### config.mk
export PLATFORM = ihp-sg13g2
export DESIGN_NAME = reorder_buffer_flat
export DESIGN_NICKNAME = d
export VERILOG_FILES = /design/src/rtl/reorder_buffer_pkg.sv /design/src/rtl/reorder_buffer_if.sv /design/src/rtl/reorder_buffer.sv /design/src/flat_wrapper.sv
export SDC_FILE = /design/constraint.sdc
export NUM_CORES = 2
export LEC_CHECK = 0
export BUFFER_PORTS_ARGS = -buffer_cell sg13g2_buf_2
export CORE_UTILIZATION = 55
export CTS_CLUSTER_SIZE = 6
export DETAILED_ROUTE_END_ITERATION = 16
export GPL_TIMING_DRIVEN = 0
export PLACE_DENSITY = 0.82
export SKIP_LAST_GASP = 1
export SYNTH_ARGS = -nofsm -noshare
export SYNTH_HDL_FRONTEND = slang
export SYNTH_SLANG_ARGS = --single-unit
### constraint.sdc
create_clock -name clk_in -period 1.9 [get_ports clk_in]
set_input_delay 0.38 -clock clk_in [delete_from_list [all_inputs] [get_ports clk_in]]
set_output_delay 0.38 -clock clk_in [all_outputs]
set_load 0.005 [all_outputs]
### src/rtl/reorder_buffer_pkg.sv
// Shared types and constants for the in-order reorder buffer.
// Index width, depth and entry type encodings live here for all ROB users.
package reorder_buffer_pkg;

  localparam int ROB_INDEX_BIT = 3;
  localparam int ROB_SIZE      = 2 ** ROB_INDEX_BIT;

  typedef logic [ROB_INDEX_BIT-1:0] rob_id_t;
  typedef logic [ROB_INDEX_BIT:0]   rob_cnt_t;

  localparam rob_cnt_t ROB_SIZE_CNT = rob_cnt_t'(ROB_SIZE);

  typedef enum logic [1:0] {
    ROB_T_REG    = 2'd0,
    ROB_T_STORE  = 2'd1,
    ROB_T_BRANCH = 2'd2
  } rob_type_e;

  typedef struct packed {
    logic        busy;
    logic        ready;
    rob_type_e   typ;
    logic [4:0]  rd;
    logic [31:0] value;
    logic [31:0] pc;
    logic        pred_taken;
    logic        taken;
    logic [31:0] target;
  } rob_entry_t;

  // Restart address after a mispredicted branch retires.
  function automatic logic [31:0] rob_redirect(input rob_entry_t e);
    return e.taken ? e.target : e.pc + 32'd4;
  endfunction

endpackage

### src/rtl/reorder_buffer_if.sv
// Issue / CDB / query / commit signal bundle around the reorder buffer.
// ROB_DBG_COMMIT_EN adds the commit trace signals dbg_commit and dbg_commit_addr.
interface reorder_buffer_if;
  import reorder_buffer_pkg::*;

  logic        issue_valid;
  rob_type_e   issue_type;
  logic [4:0]  issue_rd;
  logic [31:0] issue_pc;
  logic        issue_pred_taken;
  logic        full;
  rob_id_t     tail_id;

  logic        wb_valid;
  rob_id_t     wb_rob_id;
  logic [31:0] wb_value;
  logic        wb_taken;
  logic [31:0] wb_target;

  rob_id_t     qry_id1;
  rob_id_t     qry_id2;
  logic        qry_ready1;
  logic        qry_ready2;
  logic [31:0] qry_val1;
  logic [31:0] qry_val2;

  logic [4:0]  set_value_id;
  logic [31:0] set_value;
  rob_id_t     set_value_rob_id;
  logic        store_commit;
  logic        clear;
  logic [31:0] redirect_pc;
`ifdef ROB_DBG_COMMIT_EN
  logic        dbg_commit;
  logic [31:0] dbg_commit_addr;
`endif

  modport master (
    output issue_valid, issue_type, issue_rd, issue_pc, issue_pred_taken,
    output wb_valid, wb_rob_id, wb_value, wb_taken, wb_target,
    output qry_id1, qry_id2,
    input  full, tail_id, qry_ready1, qry_ready2, qry_val1, qry_val2,
    input  set_value_id, set_value, set_value_rob_id, store_commit, clear, redirect_pc
`ifdef ROB_DBG_COMMIT_EN
    , input dbg_commit, dbg_commit_addr
`endif
  );

  modport slave (
    input  issue_valid, issue_type, issue_rd, issue_pc, issue_pred_taken,
    input  wb_valid, wb_rob_id, wb_value, wb_taken, wb_target,
    input  qry_id1, qry_id2,
    output full, tail_id, qry_ready1, qry_ready2, qry_val1, qry_val2,
    output set_value_id, set_value, set_value_rob_id, store_commit, clear, redirect_pc
`ifdef ROB_DBG_COMMIT_EN
    , output dbg_commit, dbg_commit_addr
`endif
  );

endinterface

### src/rtl/reorder_buffer.sv
// Circular in-order retirement queue: allocate at tail, capture CDB results, retire from head.
// ROB_DBG_COMMIT_EN enables a one-cycle commit trace (dbg_commit / dbg_commit_addr).
module reorder_buffer
  import reorder_buffer_pkg::*;
(
  input  logic            clk_in,
  input  logic            rst_in,
  input  logic            rdy_in,
  reorder_buffer_if.slave bus
);

  rob_entry_t  rob_q [ROB_SIZE];
  rob_entry_t  rob_d [ROB_SIZE];
  rob_id_t     head_q, head_d;
  rob_id_t     tail_q, tail_d;
  rob_cnt_t    count_q, count_d;

  logic [4:0]  set_value_id_q, set_value_id_d;
  logic [31:0] set_value_q, set_value_d;
  rob_id_t     set_value_rob_id_q, set_value_rob_id_d;
  logic        store_commit_q, store_commit_d;
  logic        clear_q, clear_d;
  logic [31:0] redirect_pc_q, redirect_pc_d;
`ifdef ROB_DBG_COMMIT_EN
  logic        dbg_commit_q, dbg_commit_d;
  logic [31:0] dbg_commit_addr_q, dbg_commit_addr_d;
`endif

  rob_entry_t  head_e;
  logic        full;
  logic        do_alloc;
  logic        do_commit;
  logic        mispredict;

  assign full       = (count_q == ROB_SIZE_CNT);
  assign head_e     = rob_q[head_q];
  assign do_commit  = head_e.busy && head_e.ready;
  assign mispredict = do_commit && (head_e.typ == ROB_T_BRANCH) &&
                      (head_e.taken != head_e.pred_taken);
  assign do_alloc   = bus.issue_valid && !full && !clear_q;

  always_comb begin
    rob_d              = rob_q;
    head_d             = head_q;
    tail_d             = tail_q;
    count_d            = count_q;
    set_value_id_d     = 5'd0;
    set_value_d        = set_value_q;
    set_value_rob_id_d = set_value_rob_id_q;
    store_commit_d     = 1'b0;
    clear_d            = 1'b0;
    redirect_pc_d      = redirect_pc_q;
`ifdef ROB_DBG_COMMIT_EN
    dbg_commit_d       = 1'b0;
    dbg_commit_addr_d  = dbg_commit_addr_q;
`endif

    if (bus.wb_valid && rob_q[bus.wb_rob_id].busy) begin
      rob_d[bus.wb_rob_id].ready  = 1'b1;
      rob_d[bus.wb_rob_id].value  = bus.wb_value;
      rob_d[bus.wb_rob_id].taken  = bus.wb_taken;
      rob_d[bus.wb_rob_id].target = bus.wb_target;
    end

    if (do_commit) begin
      rob_d[head_q].busy  = 1'b0;
      rob_d[head_q].ready = 1'b0;
      head_d              = head_q + rob_id_t'(1);
      if (head_e.typ == ROB_T_REG || (head_e.typ == ROB_T_BRANCH && head_e.rd != 5'd0)) begin
        set_value_id_d     = head_e.rd;
        set_value_d        = head_e.value;
        set_value_rob_id_d = head_q;
      end
      if (head_e.typ == ROB_T_STORE) store_commit_d = 1'b1;
`ifdef ROB_DBG_COMMIT_EN
      dbg_commit_d      = 1'b1;
      dbg_commit_addr_d = head_e.pc;
`endif
    end

    // Allocation is applied after retirement so it owns the tail slot.
    if (do_alloc) begin
      rob_d[tail_q] = '{busy: 1'b1, ready: 1'b0, typ: bus.issue_type, rd: bus.issue_rd,
                        value: 32'd0, pc: bus.issue_pc, pred_taken: bus.issue_pred_taken,
                        taken: 1'b0, target: 32'd0};
      tail_d = tail_q + rob_id_t'(1);
    end

    count_d = count_q + rob_cnt_t'(do_alloc) - rob_cnt_t'(do_commit);

    if (mispredict) begin
      for (int i = 0; i < ROB_SIZE; i++) begin
        rob_d[i].busy  = 1'b0;
        rob_d[i].ready = 1'b0;
      end
      head_d        = '0;
      tail_d        = '0;
      count_d       = '0;
      clear_d       = 1'b1;
      redirect_pc_d = rob_redirect(head_e);
    end
  end

  always_ff @(posedge clk_in) begin
    if (rst_in) begin
      rob_q              <= '{default: '0};
      head_q             <= '0;
      tail_q             <= '0;
      count_q            <= '0;
      set_value_id_q     <= '0;
      set_value_q        <= '0;
      set_value_rob_id_q <= '0;
      store_commit_q     <= 1'b0;
      clear_q            <= 1'b0;
      redirect_pc_q      <= '0;
`ifdef ROB_DBG_COMMIT_EN
      dbg_commit_q       <= 1'b0;
      dbg_commit_addr_q  <= '0;
`endif
    end else if (rdy_in) begin
      rob_q              <= rob_d;
      head_q             <= head_d;
      tail_q             <= tail_d;
      count_q            <= count_d;
      set_value_id_q     <= set_value_id_d;
      set_value_q        <= set_value_d;
      set_value_rob_id_q <= set_value_rob_id_d;
      store_commit_q     <= store_commit_d;
      clear_q            <= clear_d;
      redirect_pc_q      <= redirect_pc_d;
`ifdef ROB_DBG_COMMIT_EN
      dbg_commit_q       <= dbg_commit_d;
      dbg_commit_addr_q  <= dbg_commit_addr_d;
`endif
    end
  end

  assign bus.full             = full;
  assign bus.tail_id          = tail_q;
  assign bus.qry_ready1       = rob_q[bus.qry_id1].busy && rob_q[bus.qry_id1].ready;
  assign bus.qry_ready2       = rob_q[bus.qry_id2].busy && rob_q[bus.qry_id2].ready;
  assign bus.qry_val1         = rob_q[bus.qry_id1].value;
  assign bus.qry_val2         = rob_q[bus.qry_id2].value;
  assign bus.set_value_id     = set_value_id_q;
  assign bus.set_value        = set_value_q;
  assign bus.set_value_rob_id = set_value_rob_id_q;
  assign bus.store_commit     = store_commit_q;
  assign bus.clear            = clear_q;
  assign bus.redirect_pc      = redirect_pc_q;
`ifdef ROB_DBG_COMMIT_EN
  assign bus.dbg_commit       = dbg_commit_q;
  assign bus.dbg_commit_addr  = dbg_commit_addr_q;
`endif

endmodule
### src/flat_wrapper.sv
// flat-port wrapper written by rule: the top's interface ports become plain ports
module reorder_buffer_flat import reorder_buffer_pkg::*;
  (clk_in, rst_in, rdy_in, bus_issue_valid, bus_issue_type, bus_issue_rd, bus_issue_pc, bus_issue_pred_taken, bus_wb_valid, bus_wb_rob_id, bus_wb_value, bus_wb_taken, bus_wb_target, bus_qry_id1, bus_qry_id2, bus_full, bus_tail_id, bus_qry_ready1, bus_qry_ready2, bus_qry_val1, bus_qry_val2, bus_set_value_id, bus_set_value, bus_set_value_rob_id, bus_store_commit, bus_clear, bus_redirect_pc);
  reorder_buffer_if bus_i ();
  input  logic clk_in;
  input  logic rst_in;
  input  logic rdy_in;
  input wire logic [$bits(bus_i.issue_valid)-1:0] bus_issue_valid;
  input wire logic [$bits(bus_i.issue_type)-1:0] bus_issue_type;
  input wire logic [$bits(bus_i.issue_rd)-1:0] bus_issue_rd;
  input wire logic [$bits(bus_i.issue_pc)-1:0] bus_issue_pc;
  input wire logic [$bits(bus_i.issue_pred_taken)-1:0] bus_issue_pred_taken;
  input wire logic [$bits(bus_i.wb_valid)-1:0] bus_wb_valid;
  input wire logic [$bits(bus_i.wb_rob_id)-1:0] bus_wb_rob_id;
  input wire logic [$bits(bus_i.wb_value)-1:0] bus_wb_value;
  input wire logic [$bits(bus_i.wb_taken)-1:0] bus_wb_taken;
  input wire logic [$bits(bus_i.wb_target)-1:0] bus_wb_target;
  input wire logic [$bits(bus_i.qry_id1)-1:0] bus_qry_id1;
  input wire logic [$bits(bus_i.qry_id2)-1:0] bus_qry_id2;
  output wire logic [$bits(bus_i.full)-1:0] bus_full;
  output wire logic [$bits(bus_i.tail_id)-1:0] bus_tail_id;
  output wire logic [$bits(bus_i.qry_ready1)-1:0] bus_qry_ready1;
  output wire logic [$bits(bus_i.qry_ready2)-1:0] bus_qry_ready2;
  output wire logic [$bits(bus_i.qry_val1)-1:0] bus_qry_val1;
  output wire logic [$bits(bus_i.qry_val2)-1:0] bus_qry_val2;
  output wire logic [$bits(bus_i.set_value_id)-1:0] bus_set_value_id;
  output wire logic [$bits(bus_i.set_value)-1:0] bus_set_value;
  output wire logic [$bits(bus_i.set_value_rob_id)-1:0] bus_set_value_rob_id;
  output wire logic [$bits(bus_i.store_commit)-1:0] bus_store_commit;
  output wire logic [$bits(bus_i.clear)-1:0] bus_clear;
  output wire logic [$bits(bus_i.redirect_pc)-1:0] bus_redirect_pc;
  assign bus_i.issue_valid = bus_issue_valid;
  assign bus_i.issue_type = bus_issue_type;
  assign bus_i.issue_rd = bus_issue_rd;
  assign bus_i.issue_pc = bus_issue_pc;
  assign bus_i.issue_pred_taken = bus_issue_pred_taken;
  assign bus_i.wb_valid = bus_wb_valid;
  assign bus_i.wb_rob_id = bus_wb_rob_id;
  assign bus_i.wb_value = bus_wb_value;
  assign bus_i.wb_taken = bus_wb_taken;
  assign bus_i.wb_target = bus_wb_target;
  assign bus_i.qry_id1 = bus_qry_id1;
  assign bus_i.qry_id2 = bus_qry_id2;
  assign bus_full = bus_i.full;
  assign bus_tail_id = bus_i.tail_id;
  assign bus_qry_ready1 = bus_i.qry_ready1;
  assign bus_qry_ready2 = bus_i.qry_ready2;
  assign bus_qry_val1 = bus_i.qry_val1;
  assign bus_qry_val2 = bus_i.qry_val2;
  assign bus_set_value_id = bus_i.set_value_id;
  assign bus_set_value = bus_i.set_value;
  assign bus_set_value_rob_id = bus_i.set_value_rob_id;
  assign bus_store_commit = bus_i.store_commit;
  assign bus_clear = bus_i.clear;
  assign bus_redirect_pc = bus_i.redirect_pc;
  reorder_buffer u_core (.clk_in(clk_in), .rst_in(rst_in), .rdy_in(rdy_in), .bus(bus_i));
endmodule
* Yosys cells after proc, flatten, opt, wreduce, memory -nomap -nowiden
Cells that the tools add are included.
Operators by class: add/sub/neg operators 5, magnitude comparators 8, equality and inequality tests 4, mux-type cells 55, bitwise logic cells 5, reduce and logical (&&, ||, !) cells 23
Operators by type and width (count):
- bitwise mux 856 bit | 7
- two-way mux 856 bit | 3
- demux 107 bit (select 3 bit) | 7
- binary-select mux 107 bit (select 3 bit) | 4
- two-way mux 107 bit | 10
- two-way mux 106 bit | 2
- two-way mux 98 bit | 1
- two-way mux 32 bit | 2
- two-way mux 33 bit | 1
- adder 32 x 3 -> 32 bit (second input constant) | 1
- greater-or-equal comparator 4 bit (second input constant) | 5
- inverter 3 -> 4 bit | 5
- two-way mux 2 bit | 8
- logical AND 1 bit | 12
- less-than comparator 4 x 1 -> 1 bit (second input constant) | 3
- two-way mux 3 bit | 4
- two-way mux 5 bit | 2
- adder 3 x 1 -> 3 bit (second input constant) | 2
- AND reduction 2 bit | 3
- nonzero test 5 bit | 1
- adder 4 x 1 -> 4 bit | 1
- == test 4 bit (second input constant) | 1
- two-way mux 4 bit | 1
- nonzero test 2 bit | 2
- other kinds (9) | 12
Storage, ports and cells: register bits 940, input bits 119

* Longest topological paths before layout
word-level depth 16, mapped depth 15, depth with buffers taken out 8

* Worst setup path after synthesis
OpenSTA, ideal clock, no wires.
path kind input port to output port, start point in bus_qry_id1[0], end point out bus_qry_val1[0], arrival time 1528 ps, data required time 1520 ps, path slack -8 ps, stages on the path 5, path buffers 3, path through buf_1 -> buf_1 -> buf_1 -> mux4_1 -> mux2_1
Between the ends: longest elaborated chain between the ends 4
RTL lines:
- start: declaration | line flat_wrapper.sv:18 | input wire logic [$bits(bus_i.qry_id1)-1:0] bus_qry_id1;
- inverter 3 -> 4 bit (implied by the code) | line reorder_buffer.sv:142 | assign bus.qry_val1 = rob_q[bus.qry_id1].value;
- binary-select mux 107 bit (select 3 bit) | line reorder_buffer.sv:142
- two-way mux 107 bit (2 in a row)
- end: declaration | line flat_wrapper.sv:24 | output wire logic [$bits(bus_i.qry_val1)-1:0] bus_qry_val1;
Every way passes these cells. The select of a mux whose other input is x is not followed.

* Final worst setup path
start point reg u_core.head_q[2], end point reg u_core.redirect_pc_q[31] (netlist: u_core.bus.redirect_pc[31])
Between the ends: longest elaborated chain between the ends 8, elaborated cells between the ends (all ways) 12, those cells by class 1 x add/sub; 2 x eq/ne; 4 x mux; 1 x bitwise; 4 x reduce/logical
RTL lines:
- start: declaration | line reorder_buffer.sv:14 | rob_id_t head_q, head_d;
- start signal: assignment | line reorder_buffer.sv:107 | head_q <= '0;
- start signal: assignment | line reorder_buffer.sv:122 | head_q <= head_d;
- inverter 3 -> 4 bit (implied by the code) * | line reorder_buffer.sv:36 | assign head_e = rob_q[head_q];
- binary-select mux 107 bit (select 3 bit) * | line reorder_buffer.sv:36
- two-way mux 107 bit (implied by the code) * (2 in a row) | line reorder_buffer.sv:36
- parallel branches: the longest is 4 deep, another holds adder 32 x 3 -> 32 bit
- end signal: assignment | line reorder_buffer.sv:130 | redirect_pc_q <= redirect_pc_d;
- end: declaration | line reorder_buffer.sv:23 | logic [31:0] redirect_pc_q, redirect_pc_d;
Every way passes the cells marked *. The select of a mux whose other input is x is not followed. A chain may end at the register's enable or synchronous reset.

==> results_tabular.tex <==
\begin{tabular}{lr}
\hline
Metric & Value \\
\hline
\multicolumn{2}{l}{\textbf{GRT}} \\
\quad Residual overflow from global routing & 0 \\
\quad Overall Global Routing Usage & 0.204 \\
\quad Wire length of the first global-routing pass & between 400000 and 500000 microns \\
\quad Pin count of the biggest net entering global routing & 17 \\
\quad Antenna violations before repair & 4 \\
\quad Number of global-route vias before repair & 48200 \\
\multicolumn{2}{l}{\textbf{Power}} \\
\quad Final Power & between 0.05 and 0.06 W \\
\quad Internal power & 0.0436 W \\
\quad Worst-case vdd ir drop & roughly 0.0079 V \\
\quad Leakage power total & around 3900 nW \\
\quad Net Sw Power & between 0.009 and 0.01 W \\
\quad Fraction of power spent switching nets & 0.176 \\
\quad Power per Cell Area & approximately 430 nW/um\^{}2 \\
\quad Reg power frac & 0.509 \\
\quad Clk pwr share & 0.448 \\
\quad Logic gate share of total power & 0.043 \\
\multicolumn{2}{l}{\textbf{Critical path}} \\
\quad Element type at the critical path end & flop \\
\quad Largest fanout on the critical path & 8 \\
\quad Data required time at the worst endpoint & between 2 and 2.5 ns \\
\quad Critical path class & reg -> reg \\
\quad Worst Path Arrival & 2.86 ns \\
\quad Critical Path Source Type & flop \\
\multicolumn{2}{l}{\textbf{Route}} \\
\quad Vias post-DR & about 57000 \\
\quad Wl on Metal2 & approximately 130000 microns \\
\quad Total detailed-routing wirelength & between 300000 and 400000 microns \\
\quad Metal4 WL post-DR & 83600 microns \\
\quad Drt drc & 0 \\
\quad Vias per inst & roughly 8.3 \\
\quad Routed length on Metal3 & $\sim$140000 microns \\
\quad Number of detailed-route iterations in the first pass & 5 \\
\quad Final routed wire length divided by cell count & 53.8 microns \\
\quad Post-route antenna net violation count & 0 \\
\quad DRC marker count from the first detailed-route iteration & about 9600 \\
\multicolumn{2}{l}{\textbf{STA}} \\
\quad Post-route clock skew & about 0.015 ns \\
\quad Worst hold margin & 0.236 ns \\
\quad Max Transition Viols Final & 0 \\
\quad Top achievable clock speed & between 300 and 400 MHz \\
\quad Setup-failing EPs final & between 700 and 800 \\
\quad Max-fanout violation count & 1 \\
\quad Share of the cycle needed by the critical path after routing & 1.37 \\
\quad Final critical path time including I/O delays and setup & between 2 and 3 ns \\
\quad Setup repair after global routing missed its margin & true \\
\quad Worst setup margin & -0.697 ns \\
\quad Transition time at the pin with the least slew margin & between 0.5 and 0.6 ns \\
\quad Max-Slew Margin vs Limit & 0.798 \\
\quad Number of hold violations in the final report & 0 \\
\multicolumn{2}{l}{\textbf{Clock network}} \\
\quad Number of buffers created by CTS & between 200 and 250 \\
\quad Sink Count & 940 \\
\quad Deepest level of the CTS H-tree & 5 \\
\quad Clock root buffer master & sg13g2\_buf\_16 \\
\quad Maximum number of buffers from clock root to sink & 4 \\
\quad Clock insertion delay at the later pin of the skew report & $\sim$0.43 ns \\
\quad Clock-pin slew on the worst setup and hold paths & around 0.030 ns \\
\quad Clock tree from TritonCTS & done \\
\multicolumn{2}{l}{\textbf{Logic synthesis}} \\
\quad Mean cell area of the mapped netlist & 18.6 sq um \\
\quad Post-synth top cells & 940 x sg13g2\_dfrbpq\_1, 727 x sg13g2\_nand2\_1, 626 x sg13g2\_nor2\_1, 577 x sg13g2\_a22oi\_1, 432 x sg13g2\_a21oi\_1 \\
\quad Gate count after technology mapping & just under 5000 \\
\quad Synth top area cells & sg13g2\_dfrbpq\_1 51\%, sg13g2\_mux4\_1 11\%, sg13g2\_a22oi\_1 6.9\% \\
\quad Primary flip-flop cell chosen by synthesis mapping & sg13g2\_dfrbpq\_1 \\
\quad Sequential element share of the synthesized area & 0.505 \\
\quad Area fraction of the dominant cell type after synthesis & 0.505 \\
\quad Total standard cell area after synthesis & 91200 sq um \\
\quad Most area-hungry cell type in the Yosys netlist & sg13g2\_dfrbpq\_1 \\
\quad Count of synthesis-stage warnings from yosys & 1 \\
\quad Most used standard cell by instance count after synthesis & sg13g2\_dfrbpq\_1 \\
\quad Flops \& latches, synth & 940 \\
\quad Yosys cell types & 42 \\
\multicolumn{2}{l}{\textbf{Floorplanning}} \\
\quad Die span in y & $\sim$440 microns \\
\quad Tap cells & 0 \\
\quad Total number of placement rows & between 100 and 150 \\
\quad Horizontal extent of the die & 442 microns \\
\quad Number of top-level pins & 263 \\
\quad Effective utilization at floorplan & 0.554 \\
\quad Area of the die & approximately 200000 sq um \\
\quad Area of the placeable core & 164000 sq um \\
\multicolumn{2}{l}{\textbf{Job}} \\
\quad Reported max-cap violation count & 0 \\
\multicolumn{2}{l}{\textbf{Layout}} \\
\quad Post-synthesis to final-layout area growth & 34.4\% \\
\quad Core Util, Final & 0.745 \\
\quad Net total in the final layout & about 7000 \\
\quad Share of final-layout standard cells stronger than drive strength 1 & 0.190 \\
\quad Cell area after layout & between 100000 and 150000 sq um \\
\multicolumn{2}{l}{\textbf{Placement}} \\
\quad Final weighted congestion of routability-driven global placement & roughly 0.55 \\
\quad Half-perimeter wire length of the detailed placement result & 220000 microns \\
\quad Total placed instance area & approximately 100000 sq um \\
\quad Port Buffers & roughly 150 \\
\quad Placement-stage worst setup slack & -3.16 ns \\
\multicolumn{2}{l}{\textbf{Run status}} \\
\quad Outcome & finished, violations left \\
\quad Violated checks & fanout limit, setup timing \\
\multicolumn{2}{l}{\textbf{Worst hold path}} \\
\quad Worst hold path type & in -> reg \\
\hline
\end{tabular}
## final timing paths
| kind | from | endpoint | slack [ns] | depth (start not counted) |
|---|---|---|---|---|
| worst max-delay path | u_core.head_q[2] | u_core.bus.redirect_pc[31] | -0.70 | 17 |
| worst min-delay path | bus_issue_pc[17] | u_core.rob_q[479] | 0.24 | 3 |
| worst max register to register | u_core.head_q[2] | u_core.bus.redirect_pc[31] | -0.70 | 17 |
| worst min register to register | u_core.rob_q[580] | u_core.rob_q[580] | 0.30 | 2 |
## cell families (layout without fill, tap and decap cells)
| kind of cell | count (synthesis) | count (layout) | share of synthesized area |
|---|---|---|---|
| XOR/XNOR | 24 | 24 | 0.00382 |
| flip-flops | 940 | 940 | 0.505 |
| buffers and inverters | 651 | 1647 | 0.0670 |
| other | 1 | 941 | 0.0000796 |
| multiplexers | 441 | 441 | 0.148 |
| AND/OR/NAND/NOR | 1687 | 1687 | 0.144 |
| AO/OA/AOI/OAI | 1166 | 1166 | 0.131 |
## layout make-up
class | count | area (sq um)
fillers | 5436 | 41900
repair buffers | 812 | 12300
tie cells | 940 | 6820
inverters | 23 | 149
multi-input cells | 3318 | 40000
diodes | 1 | 5.44
clock inverters | 1 | 7.26
plain buffers | 602 | 7600
flip-flops and latches | 940 | 46100
clock buffers | 209 | 9480
## metal layers
metal   vias up  GRT usage  share of wire
Metal1    21500          -              -
Metal2    26100      0.453           0.37
Metal3     8165      0.303           0.38
Metal4      913     0.0701           0.23
Metal5        -    0.00984          0.028
## per-stage QoR
stage | instances | setup TNS, ns
finish | 6846 | -99.86
global route | 6846 | -120.72
CTS | 6764 | -238.30
detailed placement | 6417 | -635.84
global placement | 5996 | -202.69
floorplan | 5849 | -0.507
## worst max-delay path, cell delays in order, from the launching register on
cell	delay [ns]
sg13g2_dfrbpq_2	0.24
sg13g2_buf_2	0.11
sg13g2_buf_8	0.08
sg13g2_buf_16	0.07
sg13g2_buf_16	0.06
sg13g2_buf_16	0.07
sg13g2_buf_4	0.11
sg13g2_nand3b_1	0.09
sg13g2_o21ai_1	0.07
sg13g2_a221oi_1	0.12
sg13g2_buf_2	0.13
sg13g2_nor4_2	0.21
sg13g2_nand3_1	0.19
sg13g2_buf_4	0.15
sg13g2_buf_4	0.13
sg13g2_nor4_2	0.21
sg13g2_mux2_1	0.25
sg13g2_nor4_2	0.14
## power groups by stage
| stage | combinational, W | clock (W) | sequential, W |
|---|---|---|---|
| final | 0.00228 | 0.0237 | 0.0269 |
| after global routing | 0.00231 | 0.0241 | 0.0269 |
| after CTS | 0.00181 | 0.0229 | 0.0269 |
| after detailed placement | 0.00177 | 0 | 0.0271 |
| after global placement | 0.00163 | 0 | 0.0271 |
| after floorplan | 0.00116 | 0 | 0.0271 |
## state kept, by name, indices dropped and copies added (netlist names)
name and cells:
u_core.count_q 4, u_core.bus.tail_id 3, u_core.bus.clear 1, u_core.bus.set_value 32
u_core.rob_q 856, u_core.bus.set_value_rob_id 3, u_core.head_q 3, u_core.bus.set_value_id 5
u_core.bus.redirect_pc 32, u_core.bus.store_commit 1
## placed cells by master (no fill, tap or decap), drive strengths merged, types with 24 or more instances in the layout
cell    count
a21oi     434
a221oi     54
a22oi     577
and2      109
buf      1623
dfrbpq    940
inv        24
mux2      166
mux4      275
nand2     729
nand2b     32
nand3      24
nor2      629
nor2b      26
nor3       65
o21ai      82
tiehi     940
## repair_timing
action                                  CTS  global route
hold buffers                              0             0
setup buffers                           145           116
endpoints found under the setup margin  929           966
pin swaps                               117           172
gates resized for setup                 624           758
(Power assumes the default switching activity.)
